### config.mk
export PLATFORM = asap7
export DESIGN_NAME = fetch_sequencer
export DESIGN_NICKNAME = d
export VERILOG_FILES = /design/src/rtl/fetch_sequencer_pkg.sv /design/src/rtl/fetch_sequencer_pc_reg.sv /design/src/rtl/fetch_sequencer.sv
export SDC_FILE = /design/constraint.sdc
export NUM_CORES = 1
export LEC_CHECK = 0
export ABC_AREA = 1
export BUFFER_PORTS_ARGS = -buffer_cell BUFx2_ASAP7_75t_R
export CAP_MARGIN = 20
export CELL_PAD_IN_SITES_DETAIL_PLACEMENT = 1
export CELL_PAD_IN_SITES_GLOBAL_PLACEMENT = 1
export CORE_MARGIN = 1
export CORE_UTILIZATION = 40
export CORNER = BC
export CTS_BUF_LIST = BUFx4_ASAP7_75t_R BUFx8_ASAP7_75t_R
export CTS_CLUSTER_SIZE = 28
export DETAILED_ROUTE_END_ITERATION = 10
export PLACE_DENSITY = 0.79
export SYNTH_ARGS = -nofsm -noshare
export SYNTH_HDL_FRONTEND = slang
export SYNTH_SLANG_ARGS = --single-unit
### constraint.sdc
# times in ps, capacitances in fF
create_clock -name clock -period 300 [get_ports clock]
set_clock_uncertainty 5 [all_clocks]
set_input_delay 30 -clock clock [delete_from_list [all_inputs] [get_ports clock]]
set_output_delay 30 -clock clock [all_outputs]
set_load 2 [all_outputs]
### src/rtl/fetch_sequencer_pkg.sv
// Shared fetch-sequencer types and defaults.
// State encoding plus reset-vector / PC-step defaults.
package fetch_sequencer_pkg;

  typedef enum logic [2:0] {
    S_IDLE,
    S_FETCH,
    S_ISSUE,
    S_WAIT_EXEC,
    S_HALT
  } fetch_state_e;

  localparam logic [31:0] RESET_VECTOR_DEF = 32'h0000_0000;
  localparam int          PC_STEP_DEF      = 4;

endpackage

### src/rtl/fetch_sequencer_pc_reg.sv
// Program counter register with load enable.
// Resets to RESET_VECTOR.
module pc_reg
  import fetch_sequencer_pkg::*;
#(
  parameter logic [31:0] RESET_VECTOR = RESET_VECTOR_DEF
) (
  input  logic        clock,
  input  logic        reset,
  input  logic        load,
  input  logic [31:0] d,
  output logic [31:0] q
);

  // PC holds unless load is asserted
  always_ff @(posedge clock or negedge reset) begin
    if (!reset) begin
      q <= RESET_VECTOR;
    end else if (load) begin
      q <= d;
    end
  end

endmodule

### src/rtl/fetch_sequencer.sv
// Instruction fetch sequencer: fetch, issue, wait for retire.
// Chooses the next PC from halt / branch / sequential step.
module fetch_sequencer
  import fetch_sequencer_pkg::*;
#(
  parameter logic [31:0] RESET_VECTOR = RESET_VECTOR_DEF,
  parameter int          PC_STEP      = PC_STEP_DEF
) (
  input  logic        clock,
  input  logic        reset,
  input  logic        start,
  output logic        imem_req,
  output logic [31:0] imem_addr,
  input  logic        imem_ack,
  input  logic [31:0] imem_rdata,
  output logic [31:0] instr,
  output logic        instr_valid,
  input  logic        exec_done,
  input  logic        branch_taken,
  input  logic [31:0] branch_target,
  input  logic        halt,
  output logic [31:0] pc_out,
  output logic        busy,
  output logic        misalign_err
);

  fetch_state_e state_q;
  fetch_state_e state_d;
  logic         pc_load;
  logic [31:0]  pc_d;
  logic         instr_load;
  logic         mis_set;
  logic         mis_clr;

  pc_reg #(
    .RESET_VECTOR(RESET_VECTOR)
  ) u_pc (
    .clock(clock),
    .reset(reset),
    .load (pc_load),
    .d    (pc_d),
    .q    (pc_out)
  );

  // State, fetched word and sticky misalign flag
  always_ff @(posedge clock or negedge reset) begin
    if (!reset) begin
      state_q      <= S_IDLE;
      instr        <= 32'h0;
      misalign_err <= 1'b0;
    end else begin
      state_q <= state_d;
      if (instr_load) begin
        instr <= imem_rdata;
      end
      if (mis_clr) begin
        misalign_err <= 1'b0;
      end else if (mis_set) begin
        misalign_err <= 1'b1;
      end
    end
  end

  // Next state and next-PC selection
  always_comb begin
    state_d    = state_q;
    pc_load    = 1'b0;
    pc_d       = pc_out;
    instr_load = 1'b0;
    mis_set    = 1'b0;
    mis_clr    = 1'b0;
    unique case (state_q)
      S_IDLE, S_HALT: begin
        if (start) begin
          pc_load = 1'b1;
          pc_d    = RESET_VECTOR;
          mis_clr = 1'b1;
          state_d = S_FETCH;
        end
      end
      S_FETCH: begin
        if (imem_ack) begin
          instr_load = 1'b1;
          state_d    = S_ISSUE;
        end
      end
      S_ISSUE: begin
        state_d = S_WAIT_EXEC;
      end
      S_WAIT_EXEC: begin
        if (exec_done) begin
          if (halt) begin
            state_d = S_HALT;
          end else if (branch_taken
                       && branch_target[1:0] != 2'b00) begin
            mis_set = 1'b1;
            state_d = S_HALT;
          end else if (branch_taken) begin
            pc_load = 1'b1;
            pc_d    = branch_target;
            state_d = S_FETCH;
          end else begin
            pc_load = 1'b1;
            pc_d    = pc_out + 32'(PC_STEP);
            state_d = S_FETCH;
          end
        end
      end
      default: begin
        state_d = S_IDLE;
      end
    endcase
  end

  // Outputs decoded straight from state
  always_comb begin
    imem_req    = (state_q == S_FETCH);
    instr_valid = (state_q == S_ISSUE);
    busy        = (state_q == S_FETCH)
               || (state_q == S_ISSUE)
               || (state_q == S_WAIT_EXEC);
    imem_addr   = pc_out;
  end

endmodule

* After elaboration in Yosys (flattened, before gate mapping)
Cells that the tools add are included.
Cells by class: add/sub/neg operators 1, equality and inequality tests 9, muxes and demuxes 26, reduce and logical (&&, ||, !) cells 10
Operators with widths (count):
- 32-bit two-way mux | 5
- 32-bit case mux with 2 select lines | 1
- 32-bit by 3-bit adder with 32-bit output, second input constant | 1
- 3-bit two-way mux | 5
- 1-bit two-way mux | 13
- 3-bit case mux with 4 select lines | 1
- 2-bit != test, second input constant | 4
- 3-bit by 2-bit equality test with 1-bit output, second input constant | 2
- 6-bit AND reduction | 1
- 2-bit nonzero test | 3
- 3-bit by 1-bit equality test with 1-bit output, second input constant | 1
- 3-bit equality test, second input constant | 1
- 3-bit zero test | 1
- 3-bit AND reduction | 1
- 1-bit logical OR | 2
- 2-bit by 1-bit != test with 1-bit output, second input constant | 1
- 1-bit case mux with 2 select lines | 1
- 2-bit OR reduction | 1
- 1-bit logical AND | 1
Word-level totals: flip-flop bits (word level) 68, bits of input ports 71, output and inout bits 100, word-level logic and storage cells 50

* Longest topological paths before layout
Gate-level depths: netlist (run 1).
depth after elaboration 8, gate-level depth with buffers 9, mapped depth without buffers 8

* By module
A second synthesis (run 1) with hierarchy kept.
Second synthesis, totals: cells, all modules 695, area total of the unflattened synthesis 82.800 um2
By module, submodules not included:
- fetch_sequencer | instances 1, cells an instance 559, area an instance 60.828 um2, sequential area each 13.647 um2
- pc_reg | instances 1, cells an instance 136, area an instance 21.972 um2, sequential area each 12.131 um2

* Least setup slack after synthesis (run 1)
OpenSTA, ideal clock, no wires.
path kind reg2reg, from register u_pc.q[2], to register u_pc.q[27], setup time 15.1 ps, arrival time 176.0 ps, data required time 279.9 ps, path slack 103.9 ps, stages on the path, launching flop included 8, buffers on the path 0, cell sequence DFFASRHQNx1 NOR2x2 NAND2x2 NOR2x2 NAND2x2 OR2x2 AOI21x1 OAI21x1
On the way: word-level cells in the longest chain between the ends 6
Ends and longest elaborated chain:
- start, declared | line fetch_sequencer_pc_reg.sv:12 | output logic [31:0] q
- start signal, assigned | line fetch_sequencer_pc_reg.sv:18 | q <= RESET_VECTOR;
- start signal, assigned | line fetch_sequencer_pc_reg.sv:20 | q <= d;
- 32-bit by 3-bit adder with 32-bit output | line fetch_sequencer.sv:104 | pc_d = pc_out + 32'(PC_STEP);
- 32-bit two-way mux | line fetch_sequencer.sv:98 | end else if (branch_taken) begin
- 32-bit two-way mux | line fetch_sequencer.sv:94 | end else if (branch_taken
- 32-bit two-way mux | line fetch_sequencer.sv:92 | if (halt) begin
- 32-bit two-way mux | line fetch_sequencer.sv:91 | if (exec_done) begin
- 32-bit case mux with 2 select lines | line fetch_sequencer.sv:72 | unique case (state_q)
Every way passes these cells. The select of a mux whose other input is x is not followed. A chain may end at the register's enable or synchronous reset.

* Worst setup path in the final report (run 1)
from register state_q[1], to register u_pc.q[30]
On the way: word-level cells in the longest chain between the ends 4, elaborated cells between the ends (all ways) 12, classes of those cells eq/ne: 6; mux: 2; reduce/logical: 4
Ends and longest elaborated chain:
- start, declared | line fetch_sequencer.sv:27 | fetch_state_e state_q;
- start signal, assigned | line fetch_sequencer.sv:52 | state_q <= state_d;
- 3-bit equality test or 3-bit zero test (tied branches) | line fetch_sequencer.sv:72
- 2-bit OR reduction | line fetch_sequencer.sv:72
- 1-bit case mux with 2 select lines, or another cell as far along | line fetch_sequencer.sv:72
- 6-bit AND reduction (no source line)
Several ways; a longest one is shown, not always the timed one.

==> results of run 1 <==
-- final cells by class --
| type | count | area share (%) |
|---|---|---|
| clock buffers | 12 | 1.45 |
| clock inverters | 2 | 0.163 |
| inverters | 82 | 4.05 |
| multi-input cells | 330 | 39.2 |
| flip-flops and latches | 68 | 28.8 |
| well taps | 96 | 3.13 |
| tie cells | 68 | 3.32 |
| repair buffers | 241 | 19.9 |
-- registers in the layout, summed over array words and instances, names as in the netlist --
| name | flops |
|---|---|
| instr | 32 |
| misalign_err | 1 |
| state_q | 3 |
| u_pc.q | 32 |
-- worst max-delay path, delay by kind of cell (launching register included) --
kind / cells / cell delay (ps)
AND/OR/NAND/NOR: 3 / 77
buffers and inverters: 2 / 66
flip-flops: 1 / 47
AO/OA/AOI/OAI: 2 / 29
-- cell families after synthesis --
group / Yosys count / share of synthesized area, %
AO/OA/AOI/OAI: 134 / 21.2
buffers and inverters: 139 / 11.9
other: 1 / 0.0633
flip-flops: 68 / 37.3
XOR/XNOR: 8 / 1.86
AND/OR/NAND/NOR: 188 / 27.7
-- final timing paths --
path	from	to	slack (ps)	cells after the start
setup / recovery	state_q[1]	u_pc.q[30]	45	7
hold / removal	branch_target[5]	u_pc.q[5]	2	4
setup reg to reg	state_q[1]	u_pc.q[30]	45	7
hold reg to reg	u_pc.q[1]	u_pc.q[1]	33	1
max in group asynchronous	reset	instr[4]	216	3
min in group asynchronous	reset	u_pc.q[15]	3	2
-- metal layers --
metal	track usage, %	up-vias	part of all wire (%)
M1	-	2139	-
M2	20.4	3128	36
M3	20.8	338	51
M4	4.11	81	10
M5	2.91	0	3.5
M6	0	0	0
M7	0	-	0
-- per-stage QoR --
| step | instances | hold WS, ps |
|---|---|---|
| finish | 899 | 2.36 |
| global route | 899 | 0.199 |
| CTS | 895 | 0.185 |
| detailed placement | 822 | 32.5 |
| global placement | 822 | 32.7 |
| floorplan | 605 | 8.10 |
-- synthesized netlist by cell type --
master       count
XNOR2x2          1
NAND3x1         26
OAI22x1          7
AND2x2           8
AND3x4           2
AOI22x1          2
DFFASRHQNx1     68
BUFx2           49
NAND2x2          6
AOI21x1         20
NOR3x1           1
NAND2x1         44
XOR2x2           7
INVx3            1
AND3x1          36
OAI21x1         61
INVx1           80
OA21x2           2
BUFx6f           5
NOR2x1          55
AO21x1          42
TIEHIx1          1
OR2x2            7
NOR2x2           3
BUFx3            3
INVx2            1
-- where the power goes --
group / total (W) / switching, W / internal (W)
clock: 0.000225 / 0.000120 / 0.000105
combinational: 0.000814 / 0.000467 / 0.000347
sequential: 0.000521 / 0.0000798 / 0.000441
total: 0.00156 / 0.000667 / 0.000893
-- timing repair --
action | in CTS | in global routing
setup buffers | 0 | 0
hold endpoints to repair | 64 | 4
hold buffers | 59 | 4
==> results by group, run 1 <==
Clocking
  – CTS tree: done
  – Clock buffer count from CTS: 9
  – H-tree depth: 3
  – Clock slew at reported path FFs: 16 ps
  – Max Root-Sink Buffers: 2
  – Clock Latency Late Sink: 46 ps
  – CTS root buffer: BUFx4
  – Post_cts resized: 0
  – Clock sink count: 68

STA
  – Worst slew pin tran: 137 ps
  – Max_slew headroom: 57.3%
  – Final setup viols: 0
  – F_max: 3920 MHz
  – Final Hold Vio Count: 0
  – Fin Setup TNS: 0 ps
  – Final Cycle Share: 85.1%
  – Crit path time final: 255 ps
  – Slew Viols, Final: 0
  – RSZ-0062 raised after global routing: no
  – Final Worst Setup Slack: 44.6 ps

Floorplanning
  – Site Rows: 48
  – Die Span Y: 15.1 um
  – # IOs: 171
  – Area of the die: 229 sq um
  – Chip width: 15.1 um
  – Initial Util: 40.8%
  – Core Box Area: 169 sq um

Placed design
  – Dpl cell area: 83.5 sq um
  – Dpl hpwl: 1340 um
  – Global placer's final weighted congestion: 0.563
  – Number of port buffers: 170
  – Setup WS pre-CTS: 53.5 ps

Logic synthesis
  – Synth area leaders: DFFASRHQNx1 37%, OAI21x1 10%, NOR2x1 7.0%
  – Cells after Synth: 538
  – Synth warn: 1
  – Yosys top cell area share: 37.3%
  – Synth cell types: 26
  – Mean Syn Cell Area: 0.128 sq um
  – Post-synthesis register bit count: 68
  – Seq/Total Area, Yosys: 37.3%
  – Yosys top cell by area: DFFASRHQNx1
  – Syn Std Cell Area: 69.1 sq um

Route
  – M2 WL: 647 um
  – Routed len/inst: 2.03 um
  – Iter 0 DRT Violations: 103
  – DR WL M4: 185 um
  – Wirelength, routed: 1820 um
  – Via density: 6.32
  – Final ANT Viol Nets: 0
  – WL M3: 924 um
  – DRC viols: 0
  – Drt pass-1 iters: 4
  – Via count: 5686

Power
  – Final Power: 0.00156 W
  – Peak supply drop: 4.44 mV
  – Pwr dens: 17400 mW/mm^2
  – P_leak: 44.2 nW

Layout
  – Most frequent cells in the layout: 233 x BUFx2, 80 x INVx1, 68 x DFFASRHQNx1, 68 x TIEHIx1, 61 x OAI21x1
  – Multi-input logic area: 35.1 sq um
  – FF/Latch Area: 25.8 sq um
  – Commonest non-fill, non-tap cell in the layout: BUFx2
  – # fillers: 1295
  – Ant. Diodes: 0
  – Layout area overhead: 29.6%
  – Nets: 871
  – Layout cell share with drive strength beyond 1: 36.5%
  – Post-layout util: 52.9%
  – Finished Cell Area: 89.6 sq um

Setup path
  – Max FO, Critical Path: 21
  – Crit path DAT: 283 ps
  – Cell Chain, Critical Path: INVx1, AND3x4, AND3x4, NAND2x2, INVx3, OAI21x1, OAI21x1
  – Worst EP required: 327 ps
  – Critical Path Start Type: flip-flop
  – Critical path type: flip-flop to flip-flop
  – Critical-path top delay cell: INVx3
  – CP max stage delay: 52 ps
  – Worst setup EP type: flip-flop

Global routing
  – First-pass GRT wire length: 2930 um
  – GRT overflow: 0
  – Largest net degree at the start of global routing: 37
  – GR Util All Layers: 9.90%
  – Vias in the first global route: 5823

Min path
  – Hold Crit Class: input pin to flip-flop

Job
  – Max-cap viol count: 0

Outcome
  – Status: finished, final reports clean
No activity file was read; power rests on OpenSTA's default activity.
==> run 2: changes to the inputs <==
--- a/config.mk
+++ b/config.mk
@@ -5,18 +5,17 @@
 export SDC_FILE = /design/constraint.sdc
 export NUM_CORES = 1
 export LEC_CHECK = 0
-export ABC_AREA = 1
 export BUFFER_PORTS_ARGS = -buffer_cell BUFx2_ASAP7_75t_R
 export CAP_MARGIN = 20
 export CELL_PAD_IN_SITES_DETAIL_PLACEMENT = 1
 export CELL_PAD_IN_SITES_GLOBAL_PLACEMENT = 1
 export CORE_MARGIN = 1
-export CORE_UTILIZATION = 40
+export CORE_UTILIZATION = 43
 export CORNER = BC
 export CTS_BUF_LIST = BUFx4_ASAP7_75t_R BUFx8_ASAP7_75t_R
 export CTS_CLUSTER_SIZE = 28
 export DETAILED_ROUTE_END_ITERATION = 10
-export PLACE_DENSITY = 0.79
+export PLACE_DENSITY = 0.86
 export SYNTH_ARGS = -nofsm -noshare
 export SYNTH_HDL_FRONTEND = slang
 export SYNTH_SLANG_ARGS = --single-unit
==> results by group, run 2 <==
Setup path
  – Reg-to-reg startpoint: u_pc.q[3] (was state_q[1])
  – Cell Chain, Critical Path: OR5x1, OR4x1, OR4x1, OAI22x1, AO22x2 (was INVx1, AND3x4, AND3x4, NAND2x2, INVx3, OAI21x1, OAI21x1)
  – Crit path DAT: 285 ps (was 283 ps)
  – Max FO, Critical Path: 12 (was 21)
  – CP max stage delay: 62 ps (was 52 ps)
  – Reg2Reg Depth: 5 (was 7)
  – R2r setup slk: 43 ps (was 45 ps)
  – Worst EP required: 328 ps (was 327 ps)
  – Critical path type: flip-flop to flip-flop (unchanged)
  – Critical Path Start Type: flip-flop (unchanged)
  – Critical-path top delay cell: OR4x1 (was INVx3)
  – RR Endpoint: u_pc.q[24] (was u_pc.q[30])
  – Critical Path Most Common Cell: OR4x1
  – Worst setup EP type: flip-flop (unchanged)

Clocking
  – CTS root buffer: BUFx4 (unchanged)
  – H-tree depth: 3 (unchanged)
  – Clock buffer count from CTS: 9 (unchanged)
  – Post_cts resized: 0 (unchanged)
  – Clock slew at reported path FFs: 18 ps (was 16 ps)
  – Clock Latency Late Sink: 47 ps (was 46 ps)
  – Max Root-Sink Buffers: 2 (unchanged)
  – CTS tree: done (unchanged)
  – Clock sink count: 68 (unchanged)

STA
  – WHS: -2.10 ps (was 2.36 ps)
  – Final Worst Setup Slack: 43.1 ps (was 44.6 ps)
  – F_max: 3890 MHz (was 3920 MHz)
  – Crit path time final: 257 ps (was 255 ps)
  – Max_slew headroom: 46.4% (was 57.3%)
  – Final Hold Vio Count: 2 (was 0)
  – Worst slew pin tran: 171 ps (was 137 ps)
  – Slew Viols, Final: 0 (unchanged)
  – Fin Setup TNS: 0 ps (unchanged)
  – RSZ-0062 raised after global routing: no (unchanged)
  – Final setup viols: 0 (unchanged)
  – Final Cycle Share: 85.6% (was 85.1%)

Logic synthesis
  – Cells after Synth: 466 (was 538)
  – Yosys top cell area share: 42.9% (was 37.3%)
  – Synth top cells by count: 78 x INVx1, 68 x DFFASRHQNx1, 64 x AO21x1 (was 80 x INVx1, 68 x DFFASRHQNx1, 61 x OAI21x1)
  – Most used DFF post-synth: DFFASRHQNx1 (unchanged)
  – Post-synthesis register bit count: 68 (unchanged)
  – Post-synth ARST share: 100% (unchanged)
  – Synth area leaders: DFFASRHQNx1 43%, AO21x1 9.3%, BUFx2 6.7% (was DFFASRHQNx1 37%, OAI21x1 10%, NOR2x1 7.0%)
  – Yosys top cell by area: DFFASRHQNx1 (unchanged)
  – Synth warn: 1 (unchanged)
  – Most frequent cell after synthesis: INVx1 (unchanged)
  – Mean Syn Cell Area: 0.129 sq um (was 0.128 sq um)
  – Syn Std Cell Area: 60.0 sq um (was 69.1 sq um)
  – Synth cell types: 29 (was 26)
  – Seq/Total Area, Yosys: 42.9% (was 37.3%)

Power
  – Peak supply drop: 9.18 mV (was 4.44 mV)
  – Pwr dens: 20000 mW/mm^2 (was 17400 mW/mm^2)
  – P_leak: 38.5 nW (was 44.2 nW)

Route
  – Wirelength, routed: 1740 um (was 1820 um)
  – M2 WL: 622 um (was 647 um)
  – WL M3: 868 um (was 924 um)
  – Final ANT Viol Nets: 0 (unchanged)
  – Via density: 6.62 (was 6.32)
  – DR WL M4: 161 um (was 185 um)
  – Iter 0 DRT Violations: 155 (was 103)
  – Routed len/inst: 2.14 um (was 2.03 um)
  – Drt pass-1 iters: 4 (unchanged)
  – DRC viols: 0 (unchanged)
  – Via count: 5370 (was 5686)

Placed design
  – Global placer's final weighted congestion: 0.571 (was 0.563)
  – Number of port buffers: 170 (unchanged)
  – Setup WS pre-CTS: 48.3 ps (was 53.5 ps)
  – Dpl hpwl: 1230 um (was 1340 um)
  – Placed Instances: 739 (was 822)

Layout
  – Nets: 791 (was 871)
  – Biggest regs: instr x32, u_pc.q x32, state_q x3 (unchanged)
  – Multi-input logic area: 26.5 sq um (was 35.1 sq um)
  – Most frequent cells in the layout: 226 x BUFx2, 78 x INVx1, 68 x DFFASRHQNx1, 68 x TIEHIx1, 64 x AO21x1 (was 233 x BUFx2, 80 x INVx1, 68 x DFFASRHQNx1, 68 x TIEHIx1, 61 x OAI21x1)
  – FF/Latch Area: 25.8 sq um (unchanged)
  – # fillers: 1118 (was 1295)
  – Post-layout util: 58.6% (was 52.9%)
  – Commonest non-fill, non-tap cell in the layout: BUFx2 (unchanged)
  – Layout cell share with drive strength beyond 1: 40.4% (was 36.5%)
  – Ant. Diodes: 0 (unchanged)
  – Cell Count, Final, Fillers Out: 811 (was 899)
  – Layout area overhead: 33.4% (was 29.6%)

Floorplanning
  – Initial Util: 43.9% (was 40.8%)
  – Core Box Area: 137 sq um (was 169 sq um)
  – Site Rows: 43 (was 48)
  – Chip width: 13.8 um (was 15.1 um)
  – Area of the die: 191 sq um (was 229 sq um)
  – # IOs: 171 (unchanged)
  – Die Span Y: 13.8 um (was 15.1 um)

Global routing
  – First-pass GRT wire length: 2650 um (was 2930 um)
  – Vias in the first global route: 5274 (was 5823)
  – Largest net degree at the start of global routing: 45 (was 37)
  – GR Util All Layers: 10.6% (was 9.90%)
  – GRT overflow: 0 (unchanged)

Job
  – Max-cap viol count: 0 (unchanged)

Outcome
  – Failing checks: hold timing
  – Status: finished, violations left (was finished, final reports clean)

Min path
  – Hold Crit Class: input pin to asynchronous set/reset pin (was input pin to flip-flop)
==> run 2: cell type report <==
| type | count | share of cell area (%) |
|---|---|---|
| Sequential cell | 68 | 32.2 |
| Inverter | 78 | 4.26 |
| Clock inverter | 5 | 0.528 |
| Tap cell | 86 | 3.13 |
| Tie cell | 68 | 3.71 |
| Clock buffer | 11 | 1.58 |
| Multi-Input combinational cell | 262 | 33.1 |
| Timing Repair Buffer | 233 | 21.5 |
==> run 2: cells by family (layout without fill, tap and decap cells) <==
| family | Yosys count | after routing | share of synthesized area, % |
|---|---|---|---|
| AO/OA/AOI/OAI | 140 | 140 | 24.7 |
| XOR/XNOR | 2 | 2 | 0.534 |
| buffers and inverters | 135 | 327 | 12.8 |
| flip-flops | 68 | 68 | 42.9 |
| other | 1 | 68 | 0.0729 |
| AND/OR/NAND/NOR | 120 | 120 | 18.9 |
==> run 2: worst max-delay path by stage <==
stage | from | endpoint | slack, ps | cells after the start
floorplan | u_pc.q[3] | u_pc.q[24] | 76 | 7
global placement | u_pc.q[3] | u_pc.q[24] | 55 | 5
detailed placement | u_pc.q[3] | u_pc.q[24] | 48 | 5
CTS | u_pc.q[3] | u_pc.q[24] | 45 | 5
global route | u_pc.q[3] | u_pc.q[24] | 38 | 5
finish | u_pc.q[3] | u_pc.q[24] | 43 | 5
==> run 2: critical path, delay by kind of cell, from the launching register on <==
kind             cells  cell delay [ps]
AND/OR/NAND/NOR      3              154
AO/OA/AOI/OAI        2               29
flip-flops           1               53
==> run 2: metrics by stage <==
step / power [W] / hold slack [ps] / instance area (sq um)
after CTS: 0.00159 / 0.0726 / 78.7
after global routing: 0.00166 / 0.00622 / 80.1
after detailed placement: 0.00134 / 32.7 / 74.3
after floorplan: 0.00112 / 8.10 / 63.0
after global placement: 0.00132 / 32.0 / 74.3
final: 0.00160 / -2.10 / 80.1
==> run 2: repair_timing <==
action / 4_1_cts / 5_1_grt
hold endpoints to repair: 37 / 19
setup buffers: 0 / 0
hold buffers: 37 / 19
==> run 2: metal layers <==
metal  vias to the layer above  track usage (%)  part of all wire, %
M7                           -                0                    0
M6                           0                0                    0
M5                           0             3.72                  4.9
M4                          97             3.15                  9.3
M3                         386             21.9                   50
M2                        2899             23.2                   36
M1                        1988                -                    -
==> run 2: where the power goes <==
part | leakage [nW] | total (W) | internal (W) | switching (W)
combinational | 29.8 | 0.000782 | 0.000378 | 0.000403
sequential | 7.33 | 0.000572 | 0.000451 | 0.000121
clock | 1.30 | 0.000246 | 0.000112 | 0.000135
total | 38.5 | 0.00160 | 0.000940 | 0.000659
